==> src/rtl/mat_loader_pkg.sv <==
// Shared definitions for the matrix loader and the downstream multiply stage:
// default matrix geometry and the loader state enumeration.
package mat_loader_pkg;

    localparam int MAT_N     = 4;
    localparam int MAT_NBITS = 16;

    typedef enum logic [1:0] {
        LOAD_A = 2'd0,
        LOAD_B = 2'd1,
        FULL   = 2'd2
    } ld_state_e;

    // Element index counter width for a frame of 2*N*N words.
    function automatic int idx_width(input int n);
        return $clog2(2 * n * n);
    endfunction

endpackage

==> src/rtl/mat_loader.sv <==
// Streams a frame of 2*N*N words into two N x N operand matrices (A then B,
// row-major) and holds them with a valid/ready handshake for the multiply stage.
module mat_loader
    import mat_loader_pkg::*;
#(
    parameter int N     = MAT_N,
    parameter int NBITS = MAT_NBITS
) (
    input  logic                              CLK,
    input  logic                              RST_N,
    input  logic [NBITS-1:0]                  IN_DATA,
    input  logic                              IN_VALID,
    input  logic                              IN_LAST,
    output logic                              IN_READY,
    output logic [N-1:0][N-1:0][NBITS-1:0]    A,
    output logic [N-1:0][N-1:0][NBITS-1:0]    B,
    output logic                              OUT_VALID,
    input  logic                              OUT_READY,
    output logic                              ERR
);

    localparam int NN    = N * N;
    localparam int IDX_W = idx_width(N);
    localparam int EL_W  = $clog2(NN);

    localparam logic [IDX_W-1:0] IDX_A_END  = IDX_W'(NN - 1);
    localparam logic [IDX_W-1:0] IDX_B_END  = IDX_W'(2 * NN - 1);
    localparam logic [IDX_W-1:0] IDX_B_BASE = IDX_W'(NN);
    localparam logic [IDX_W-1:0] IDX_ONE    = IDX_W'(1);

    ld_state_e                   state_q, state_d;
    logic [IDX_W-1:0]            idx_q, idx_d;
    logic                        in_ready_q, in_ready_d;
    logic                        out_valid_q, out_valid_d;
    logic                        err_q, err_d;
    logic [NN-1:0][NBITS-1:0]    a_q, a_d;
    logic [NN-1:0][NBITS-1:0]    b_q, b_d;

    logic                        accept_s;
    logic [IDX_W-1:0]            b_off_s;
    logic [EL_W-1:0]             a_sel_s;
    logic [EL_W-1:0]             b_sel_s;

    assign accept_s = IN_VALID & in_ready_q;
    assign b_off_s  = idx_q - IDX_B_BASE;
    assign a_sel_s  = idx_q[EL_W-1:0];
    assign b_sel_s  = b_off_s[EL_W-1:0];

    // Next-state, element write and framing-error logic.
    always_comb begin
        state_d = state_q;
        idx_d   = idx_q;
        err_d   = err_q;
        a_d     = a_q;
        b_d     = b_q;
        case (state_q)
            LOAD_A: begin
                if (accept_s) begin
                    a_d[a_sel_s] = IN_DATA;
                    if (IN_LAST) begin
                        // Early LAST: drop the partial frame, stale elements stay.
                        err_d   = 1'b1;
                        idx_d   = '0;
                        state_d = LOAD_A;
                    end else if (idx_q == IDX_A_END) begin
                        idx_d   = idx_q + IDX_ONE;
                        state_d = LOAD_B;
                    end else begin
                        idx_d   = idx_q + IDX_ONE;
                    end
                end else begin
                    idx_d = idx_q;
                end
            end
            LOAD_B: begin
                if (accept_s) begin
                    b_d[b_sel_s] = IN_DATA;
                    if (idx_q == IDX_B_END) begin
                        // A missing LAST is flagged but the frame is still delivered.
                        err_d   = err_q | ~IN_LAST;
                        state_d = FULL;
                    end else if (IN_LAST) begin
                        err_d   = 1'b1;
                        idx_d   = '0;
                        state_d = LOAD_A;
                    end else begin
                        idx_d   = idx_q + IDX_ONE;
                    end
                end else begin
                    idx_d = idx_q;
                end
            end
            FULL: begin
                if (out_valid_q && OUT_READY) begin
                    idx_d   = '0;
                    state_d = LOAD_A;
                end else begin
                    state_d = FULL;
                end
            end
            default: begin
                idx_d   = '0;
                state_d = LOAD_A;
            end
        endcase
        in_ready_d  = (state_d != FULL);
        out_valid_d = (state_d == FULL);
    end

    // State, index, handshake flags and operand storage.
    always_ff @(posedge CLK or negedge RST_N) begin
        if (!RST_N) begin
            state_q     <= LOAD_A;
            idx_q       <= '0;
            in_ready_q  <= 1'b0;
            out_valid_q <= 1'b0;
            err_q       <= 1'b0;
            a_q         <= '0;
            b_q         <= '0;
        end else begin
            state_q     <= state_d;
            idx_q       <= idx_d;
            in_ready_q  <= in_ready_d;
            out_valid_q <= out_valid_d;
            err_q       <= err_d;
            a_q         <= a_d;
            b_q         <= b_d;
        end
    end

    assign IN_READY  = in_ready_q;
    assign OUT_VALID = out_valid_q;
    assign ERR       = err_q;
    assign A         = a_q;
    assign B         = b_q;

endmodule

==> config.mk <==
export PLATFORM = asap7
export DESIGN_NAME = mat_loader
export DESIGN_NICKNAME = d
export VERILOG_FILES = /design/src/rtl/mat_loader_pkg.sv /design/src/rtl/mat_loader.sv
export SDC_FILE = /design/constraint.sdc
export NUM_CORES = 1
export LEC_CHECK = 0
export BUFFER_PORTS_ARGS = -buffer_cell BUFx2_ASAP7_75t_R
export CELL_PAD_IN_SITES_DETAIL_PLACEMENT = 1
export CELL_PAD_IN_SITES_GLOBAL_PLACEMENT = 1
export CORE_MARGIN = 1.5
export CORE_UTILIZATION = 45
export CORNER = WC
export DETAILED_ROUTE_END_ITERATION = 6
export HOLD_SLACK_MARGIN = 15.0
export PLACE_DENSITY_LB_ADDON = 0.1
export SYNTH_ARGS = -nofsm -noshare
export SYNTH_HDL_FRONTEND = slang
export SYNTH_SLANG_ARGS = --single-unit
==> constraint.sdc <==
# times in ps, capacitances in fF
create_clock -name CLK -period 500 [get_ports CLK]
set_input_delay 25 -clock CLK [delete_from_list [all_inputs] [get_ports CLK]]
set_output_delay 25 -clock CLK [all_outputs]
set_load 1 [all_outputs]
==> results.sh, run 1 <==
export IMPL_fin_crit_ps=494.6
export IMPL_cts_buffers_inserted=30
export IMPL_power_total_mw=2.664
export IMPL_dp_cells=3580
export IMPL_r2r_start="idx_q[1]"
export IMPL_worst_slack_ps=5.434
export IMPL_p_int_mw=1.734
export IMPL_dpl_hpwl_mm=7.802
export IMPL_cp_start_kind="flop"
export IMPL_stdcell_count=3695
export IMPL_p_sw_mw=0.9253
export IMPL_fin_skew_ps=14.65
export IMPL_vias_per_cell=7.579
export IMPL_cp_required_ps=615
export IMPL_syn_to_final_growth_pct=23.84
export IMPL_place_congestion=0.5810
export IMPL_syn_avg_cell_area_um2=0.1434
export IMPL_crit_start="idx_q[1]"
export IMPL_place_area_um2=403.0
export IMPL_grt_remaining_overflow=0
export IMPL_grt_use_total=0.1431
export IMPL_p_clk_frac=0.274
export IMPL_max_cap_violations=0
export IMPL_cp_data_arrival_time_ps=609
export IMPL_drv_slew=0
export IMPL_hold_violations=0
export IMPL_clock_sinks=521
export IMPL_core_um2=748.1
export IMPL_die_h_um=30.45
export IMPL_clk_pin_slew_ps=27
export IMPL_synth_cell_types=31
export IMPL_grt_max_degree=77
export IMPL_yosys_warnings=1
export IMPL_layout_drive_gt1_share=0.2632
export IMPL_fmax_mhz=2022
export IMPL_synthCells=2365
export IMPL_rsz0062_at_grt="false"
export IMPL_syn_area_um2=339.1
export IMPL_h_tree_depth=1
export IMPL_clk_path_buf_depth=3
export IMPL_r2r_end="B[50]"
export IMPL_synth_seq_cells=521
export IMPL_clk_latency_ps=147
export IMPL_yosysSeqAreaShare=0.5824
export IMPL_dr_wl_m3_mm=5.454
export IMPL_routed_top_layer="M6"
export IMPL_tns_ps=0
export IMPL_tightest_slew_ps=260.7
export IMPL_powerDensity_nw_per_um2=6342
export IMPL_n_antenna_cell=0
export IMPL_status="completed"
export IMPL_reg2reg_depth=6
export IMPL_critPathMaxFanout=54
export IMPL_fp_dieW_um=30.45
export IMPL_first_pass_iters=5
export IMPL_initial_utilization=0.4533
export IMPL_p_sw_frac=0.3474
export IMPL_port_buffers=535
export IMPL_relSlewSlack=0.1852
export IMPL_num_fill_cells=5487
export IMPL_cp_endpoint="B[50]"
export IMPL_grt_pass1_wl_mm=16.32
export IMPL_ir_drop_uv=4258
export IMPL_hold_class="primary input to flop"
export IMPL_design_area_um2=420.0
export IMPL_drc_errors=0
export IMPL_via_count=28000
export IMPL_wl_m2_mm=3.765
export IMPL_dr_wl_m4_mm=1.909
export IMPL_row_count=101
export IMPL_cts_tree="done"
export IMPL_grt_pass1_vias=24680
export IMPL_routed_wl_mm=11.49
export IMPL_drt_iter0_markers=647
export IMPL_final_antenna_net_count=0
export IMPL_io_pins=536
export IMPL_leakagePower_nw=4655
export IMPL_combPwrFrac=0.344
export IMPL_cts_root_buf="BUFx8"
export IMPL_die_area_um2=927.3
export IMPL_p_seq_frac=0.382
export IMPL_worst_setup_path_type="flop to flop"
export IMPL_final_period_utilization=0.9891
export IMPL_end_kind="flop"
export IMPL_r2r_setup_slack_ps=5
export IMPL_finalNetCount=3442
export IMPL_setup_viol=0
export IMPL_wl_per_cell_um=3.108
export IMPL_place_ws_ps=26.55
-- layout make-up --
cell class              instances  area (µm²)  share of cell area
inverters                     525       23.11             0.05503
well taps                     253       7.377             0.01757
clock inverters                 6      0.4957            0.001180
clock buffers                  47       11.81             0.02812
multi-input cells            1109       101.7              0.2422
flip-flops and latches        521       197.5              0.4703
repair buffers                713       55.19              0.1314
tie cells                     521       22.79             0.05426
-- critical path, stage by stage (launching register included) --
cell	delay, ps
DFFASRHQNx1	121
NOR2x1	51
BUFx6f	71
BUFx2	91
AO21x1	42
OA21x2	32
BUFx2	26
-- cell usage in the layout (no fill, tap or decap), drive strengths merged, types with 2 or more instances in the layout --
cell         n
DFFASRHQN  521
BUF        760
INV        531
NOR2         2
OR3          5
AND4       119
AND5         5
OR5          5
NAND2       43
AND3       306
AO21       502
TIEHI      521
OR4          7
OA21        83
AND2        24
AO32         2
-- kinds of logic (layout without fill, tap and decap cells) --
logic type / count (synthesis) / count (layout) / share of synthesized area
XOR/XNOR: 1 / 1 / 0.0004729
flip-flops: 521 / 521 / 0.5824
other: 1 / 521 / 0.0001290
AND/OR/NAND/NOR: 518 / 518 / 0.1422
AO/OA/AOI/OAI: 590 / 590 / 0.1572
buffers and inverters: 734 / 1291 / 0.1176
-- flip-flops by register name, summed over array words and instances, names as in the netlist --
signal,flops
A,256
B,256
idx_q,5
ERR,1
IN_READY,1
OUT_VALID,1
state_q,1
-- through the flow --
stage               hold WS, ps  utilization
floorplan                -3.248            -
global placement          50.17       0.5388
detailed placement        52.31       0.5388
CTS                       15.60       0.5611
global route              16.96       0.5614
finish                    24.13       0.5614
-- cell usage after synthesis --
cell / instances / area share
AND4x2: 1 / 0.00034
BUFx4f: 13 / 0.0045
BUFx6f: 3 / 0.0013
AO32x1: 2 / 0.00069
OR4x1: 7 / 0.0021
INVx2: 2 / 0.00034
AO221x1: 1 / 0.00043
NOR2x1: 2 / 0.00052
OA21x2: 83 / 0.025
OR2x2: 1 / 0.00026
BUFx2: 153 / 0.033
NAND2x1: 43 / 0.011
AND5x1: 1 / 0.00034
AND4x1: 118 / 0.036
AND2x2: 24 / 0.0062
AND3x1: 306 / 0.079
AO21x1: 482 / 0.12
OA22x2: 1 / 0.00043
NAND3x1: 1 / 0.00047
AND5x2: 4 / 0.0034
OR3x1: 5 / 0.0013
OA211x2: 1 / 0.00034
INVx1: 522 / 0.067
INVx8: 1 / 0.00043
BUFx3: 39 / 0.010
BUFx12f: 1 / 0.00077
XNOR2x2: 1 / 0.00047
TIEHIx1: 1 / 0.00013
OR5x1: 5 / 0.0017
AO21x2: 20 / 0.0060
DFFASRHQNx1: 521 / 0.58
-- timing repair --
action | in CTS | in global routing
endpoints found under the setup margin | 0 | 34
endpoints found under the hold margin | 680 | 0
setup buffers | 0 | 3
hold buffers | 59 | 0
-- worst min path at each step --
stage | endpoint | depth (start not counted) | from
2_1_floorplan | A[0] | 0 | RST_N
3_3_place_gp | A[142] | 1 | RST_N
3_5_place_dp | A[201] | 1 | RST_N
4_1_cts | B[26] | 3 | IN_DATA[10]
5_1_grt | idx_q[0] | 5 | IN_VALID
6_report | B[7] | 4 | IN_DATA[7]
-- power by group through the flow --
| stage | clock (mW) | sequential, mW | combinational [mW] |
|---|---|---|---|
| after global placement | 0 | 1.03 | 0.892 |
| after floorplan | 0 | 1.03 | 0.537 |
| after global routing | 0.759 | 1.03 | 0.961 |
| after CTS | 0.730 | 1.02 | 0.916 |
| after detailed placement | 0 | 1.04 | 0.903 |
| final | 0.729 | 1.02 | 0.916 |
-- routing by layer --
metal  vias up  GRT usage
M1        9162          -
M5           4    0.02481
M2       15730     0.3390
M4         365    0.05489
M6           0          0
M7           -          0
M3        2747     0.2866
No activity file was read; power rests on OpenSTA's default activity.
==> run 2, diff against run 1 <==
--- a/config.mk
+++ b/config.mk
@@ -13,7 +13,7 @@
 export CORNER = WC
 export DETAILED_ROUTE_END_ITERATION = 6
 export HOLD_SLACK_MARGIN = 15.0
-export PLACE_DENSITY_LB_ADDON = 0.1
+export PLACE_DENSITY = 0.8
 export SYNTH_ARGS = -nofsm -noshare
 export SYNTH_HDL_FRONTEND = slang
 export SYNTH_SLANG_ARGS = --single-unit
==> results.sh, run 2 (synthesis gave the netlist of run 1 again) <==
export IMPL_status="completed"
export IMPL_clk_path_buf_depth=3
export IMPL_r2r_start="idx_q[2]"
export IMPL_mostFrequentLayoutCell="BUFx2"
export IMPL_cp_start_kind="flop"
export IMPL_p_int_mw=1.714
export IMPL_critPathMaxFanout=13
export IMPL_via_count=27980
export IMPL_h_tree_depth=1
export IMPL_grt_pass1_vias=24940
export IMPL_row_count=101
export IMPL_cts_buffers_inserted=30
export IMPL_powerDensity_nw_per_um2=6292
export IMPL_p_sw_frac=0.3513
export IMPL_grt_max_degree=86
export IMPL_die_area_um2=927.3
export IMPL_hold_violations=0
export IMPL_leakagePower_nw=4702
export IMPL_dpl_hpwl_mm=7.769
export IMPL_end_kind="flop"
export IMPL_io_pins=536
export IMPL_clk_pin_slew_ps=26
export IMPL_port_buffers=535
export IMPL_hp_start="IN_DATA[1]"
export IMPL_worst_setup_path_type="flop to flop"
export IMPL_r2r_end="A[11]"
export IMPL_final_antenna_net_count=0
export IMPL_drv_slew=0
export IMPL_utilization=0.5629
export IMPL_cp_required_ps=612
export IMPL_rsz0062_at_grt="false"
export IMPL_tns_ps=0
export IMPL_drc_errors=0
export IMPL_cp_data_arrival_time_ps=602
export IMPL_routed_wl_mm=11.48
export IMPL_cts_root_buf="BUFx8"
export IMPL_grt_pass1_wl_mm=16.41
export IMPL_combPwrFrac=0.343
export IMPL_p_clk_frac=0.272
export IMPL_cts_tree="done"
export IMPL_vias_per_cell=7.556
export IMPL_initial_utilization=0.4533
export IMPL_ir_drop_uv=5271
export IMPL_relSlewSlack=0.1755
export IMPL_fmax_mhz=2042
export IMPL_grt_use_total=0.1435
export IMPL_layout_drive_gt1_share=0.2658
export IMPL_mostFrequentLayoutCells="650 x BUFx2, 521 x DFFASRHQNx1, 521 x TIEHIx1, 520 x INVx1, 482 x AO21x1"
export IMPL_n_antenna_cell=0
export IMPL_first_pass_iters=5
export IMPL_reg2reg_depth=5
export IMPL_min_path_cells=4
export IMPL_place_congestion=0.5789
export IMPL_fin_skew_ps=16.72
export IMPL_worst_slack_ps=10.39
export IMPL_place_ws_ps=22.91
export IMPL_clock_sinks=521
export IMPL_core_um2=748.1
export IMPL_max_cap_violations=0
export IMPL_final_period_utilization=0.9792
export IMPL_finalNetCount=3449
export IMPL_p_sw_mw=0.9308
export IMPL_syn_to_final_growth_pct=24.17
export IMPL_fin_crit_ps=489.6
export IMPL_r2r_setup_slack_ps=10
export IMPL_drt_iter0_markers=686
export IMPL_die_h_um=30.45
export IMPL_min_to="B[33]"
export IMPL_wl_per_cell_um=3.100
export IMPL_setup_viol=0
export IMPL_grt_remaining_overflow=0
export IMPL_tightest_slew_ps=263.9
export IMPL_clk_latency_ps=150
export IMPL_p_seq_frac=0.385
export IMPL_fp_dieW_um=30.45
export IMPL_hold_class="primary input to flop"
run 2: repair_timing:
item / 4_1_cts / 5_1_grt
hold buffers: 58 / 1
endpoints found under the setup margin: 0 / 98
hold endpoints to repair: 610 / 1
setup buffers: 0 / 4
run 2: how the worst max path moves through the flow:
stage,start,to,slack [ps]
finish,idx_q[2],A[11],10
global route,idx_q[2],A[42],3
CTS,IN_READY,A[211],4
detailed placement,idx_q[1],B[234],23
global placement,idx_q[1],B[224],30
floorplan,IN_READY,B[0],58
run 2: power by group through the flow:
stage               clock [mW]  combinational [mW]  sequential (mW)
floorplan                    0               0.537             1.03
global placement             0               0.880             1.03
detailed placement           0               0.894             1.04
CTS                      0.722               0.907             1.02
global route             0.751               0.954             1.03
finish                   0.722               0.908             1.02
run 2: through the flow:
step	power [mW]	std cells	hold WS [ps]	instance area (µm²)
floorplan	1.563	2885	-3.248	361.9
global placement	1.913	3586	49.75	403.9
detailed placement	1.931	3586	48.46	403.9
CTS	2.650	3698	15.49	420.4
global route	2.733	3703	19.38	421.1
finish	2.650	3703	24.12	421.1
run 2: final cells by class:
| cell class | count | area (µm²) |
|---|---|---|
| Timing Repair Buffer | 720 | 56.31 |
| Inverter | 525 | 23.12 |
| Fill cell | 5393 | 327.0 |
| Multi-Input combinational cell | 1109 | 101.8 |
| Clock inverter | 11 | 1.108 |
| Clock buffer | 43 | 11.05 |
| Sequential cell | 521 | 197.5 |
| Tie cell | 521 | 22.79 |
| Tap cell | 253 | 7.377 |
run 2: critical path, stage by stage, from the launching register on:
cell	delay [ps]
DFFASRHQNx1	125
AND2x2	52
AND4x1	114
BUFx3	77
AND3x1	50
AO21x1	28
run 2: routing by layer:
metal	vias up	share of wire	global-route usage	routed length (µm)
M1	9177	-	-	-
M2	15680	0.31	0.3293	3599
M3	2719	0.48	0.2939	5563
M4	399	0.17	0.05267	1894
M5	4	0.037	0.02994	421
M6	0	0	0	0
M7	-	0	0	0
==> run 3, diff against run 2 <==
--- a/config.mk
+++ b/config.mk
@@ -9,11 +9,11 @@
 export CELL_PAD_IN_SITES_DETAIL_PLACEMENT = 1
 export CELL_PAD_IN_SITES_GLOBAL_PLACEMENT = 1
 export CORE_MARGIN = 1.5
-export CORE_UTILIZATION = 45
+export CORE_UTILIZATION = 40
 export CORNER = WC
 export DETAILED_ROUTE_END_ITERATION = 6
 export HOLD_SLACK_MARGIN = 15.0
-export PLACE_DENSITY = 0.8
+export PLACE_DENSITY = 0.75
 export SYNTH_ARGS = -nofsm -noshare
 export SYNTH_HDL_FRONTEND = slang
 export SYNTH_SLANG_ARGS = --single-unit
==> constraint.sdc (replaced) <==
# times in ps, capacitances in fF
create_clock -name CLK -period 430 [get_ports CLK]
set_input_delay 21.5 -clock CLK [delete_from_list [all_inputs] [get_ports CLK]]
set_output_delay 21.5 -clock CLK [all_outputs]
set_load 1 [all_outputs]
==> results.sh, run 3 (synthesis gave the netlist of run 1 again) <==
export IMPL_status="complete, but fails checks"
export IMPL_failed_checks="negative setup slack"
export IMPL_powerDensity_nw_per_um2=7232
export IMPL_cts_tree="done"
export IMPL_vias_per_cell=7.501
export IMPL_grt_pass1_vias=25450
export IMPL_initial_utilization=0.4041
export IMPL_ir_drop_uv=3287
export IMPL_place_congestion=0.5979
export IMPL_final_antenna_net_count=0
export IMPL_io_pins=536
export IMPL_stdcell_count=3810
export IMPL_drt_iter0_markers=807
export IMPL_cp_required_ps=540
export IMPL_end_kind="flop"
export IMPL_place_area_um2=408.8
export IMPL_routed_wl_mm=12.07
export IMPL_critPathSlowestCell="DFFASRHQNx1"
export IMPL_min_path_cells=4
export IMPL_p_sw_frac=0.3430
export IMPL_dpl_hpwl_mm=8.026
export IMPL_critPathMaxStageDelay_ps=95
export IMPL_clk_path_buf_depth=3
export IMPL_rsz0062_at_grt="true"
export IMPL_layout_drive_gt1_share=0.2897
export IMPL_hold_class="primary input to flop"
export IMPL_drv_slew=0
export IMPL_p_clk_frac=0.269
export IMPL_setup_viol=214
export IMPL_grt_pass1_wl_mm=16.87
export IMPL_power_total_mw=3.158
export IMPL_fin_crit_ps=452.9
export IMPL_critPathMaxFanout=12
export IMPL_clk_pin_slew_ps=26
export IMPL_hold_violations=0
export IMPL_p_sw_mw=1.083
export IMPL_row_count=107
export IMPL_grt_use_total=0.1324
export IMPL_p_seq_frac=0.374
export IMPL_r2r_setup_slack_ps=-23
export IMPL_p_int_mw=2.070
export IMPL_clock_sinks=521
export IMPL_n_antenna_cell=0
export IMPL_wl_per_cell_um=3.168
export IMPL_cp_start_kind="flop"
export IMPL_clk_latency_ps=147
export IMPL_drc_errors=0
export IMPL_via_count=28580
export IMPL_leakagePower_nw=5188
export IMPL_fin_skew_ps=15.23
export IMPL_cts_root_buf="BUFx8"
export IMPL_tightest_slew_ps=240.9
export IMPL_mostFrequentLayoutCell="BUFx2"
export IMPL_combPwrFrac=0.357
export IMPL_r2r_end="A[234]"
export IMPL_grt_remaining_overflow=0
export IMPL_fp_dieW_um=32.12
export IMPL_cp_data_arrival_time_ps=563
export IMPL_min_to="B[9]"
export IMPL_r2r_start="idx_q[3]"
export IMPL_final_period_utilization=1.053
export IMPL_max_cap_violations=0
export IMPL_first_pass_iters=4
export IMPL_worst_slack_ps=-22.91
export IMPL_syn_to_final_growth_pct=28.78
export IMPL_finalNetCount=3543
export IMPL_grt_max_degree=62
export IMPL_die_area_um2=1032
export IMPL_dp_cells=3638
export IMPL_port_buffers=535
export IMPL_mostFrequentLayoutCells="656 x BUFx2, 521 x DFFASRHQNx1, 521 x TIEHIx1, 518 x INVx1, 482 x AO21x1"
export IMPL_utilization=0.5204
export IMPL_holdWs_ps=28.19
export IMPL_worstPathCellList="BUFx3, BUFx3, NOR2x1, AND4x2, BUFx12f, BUFx6f, AND3x1, AO21x1"
export IMPL_reg2reg_depth=8
export IMPL_core_um2=839.3
export IMPL_crit_path_frequent_cell="BUFx3"
export IMPL_cts_buffers_inserted=29
export IMPL_hp_start="IN_DATA[9]"
export IMPL_relSlewSlack=0.2471
export IMPL_fmax_mhz=2208
export IMPL_worst_setup_path_type="flop to flop"
export IMPL_die_h_um=32.12
export IMPL_h_tree_depth=1
export IMPL_design_area_um2=436.7
-- run 3: cell count changes in the layout (fill, tap and decap cells not counted), sizes merged --
cell   previous run  this run
NAND2            43        45
INV             536       527
BUF             763       861
AND5              5         6
-- run 3: how the worst max path moves through the flow --
stage	depth (start not counted)	to	startpoint
floorplan	5	idx_q[2]	idx_q[2]
finish	8	A[234]	idx_q[3]
global placement	6	B[251]	idx_q[2]
global route	8	A[234]	idx_q[3]
CTS	6	B[241]	idx_q[2]
detailed placement	5	A[118]	idx_q[1]
-- run 3: per-stage QoR --
step / setup TNS (ps) / setup slack, ps
2_1_floorplan: -2.383 / -2.383
3_3_place_gp: -263.6 / -11.67
3_5_place_dp: -950.9 / -31.00
4_1_cts: -242.1 / -14.56
5_1_grt: -3384 / -28.67
6_report: -2001 / -22.91
-- run 3: power groups by stage --
stage               Clock, mW  Sequential, mW  Combinational (mW)
floorplan                   0            1.19               0.624
global placement            0            1.20                1.05
detailed placement          0            1.20                1.06
CTS                     0.851            1.18                1.09
global route            0.885            1.19                1.18
finish                  0.849            1.18                1.13
-- run 3: final cells by class --
cell class / instances / area [µm²]
tie cells: 521 / 22.79
well taps: 268 / 7.815
flip-flops and latches: 521 / 197.5
repair buffers: 812 / 69.72
clock buffers: 49 / 12.13
clock inverters: 2 / 0.1604
multi-input cells: 1112 / 103.4
fillers: 5824 / 402.6
inverters: 525 / 23.18
-- run 3: critical path: cells and delay by family, from the launching register on --
family / cells / cell delay (ps)
simple gates: 3 / 130
compound gates: 1 / 26
buf+inv: 4 / 143
flops: 1 / 95
-- run 3: layer usage --
metal	wire length (µm)	vias to the layer above	track usage
M1	-	9369	-
M2	3904	16180	0.3000
M3	5842	2656	0.2730
M4	1946	366	0.05257
M5	375	2	0.02279
M6	0	0	0
M7	0	-	0
-- run 3: timing repair --
action                                  CTS  global route
endpoints found under the hold margin   814             0
hold buffers                             67             0
pin swaps                                10             6
setup buffers                            14            16
gates cloned                              7            18
endpoints found under the setup margin  322           425
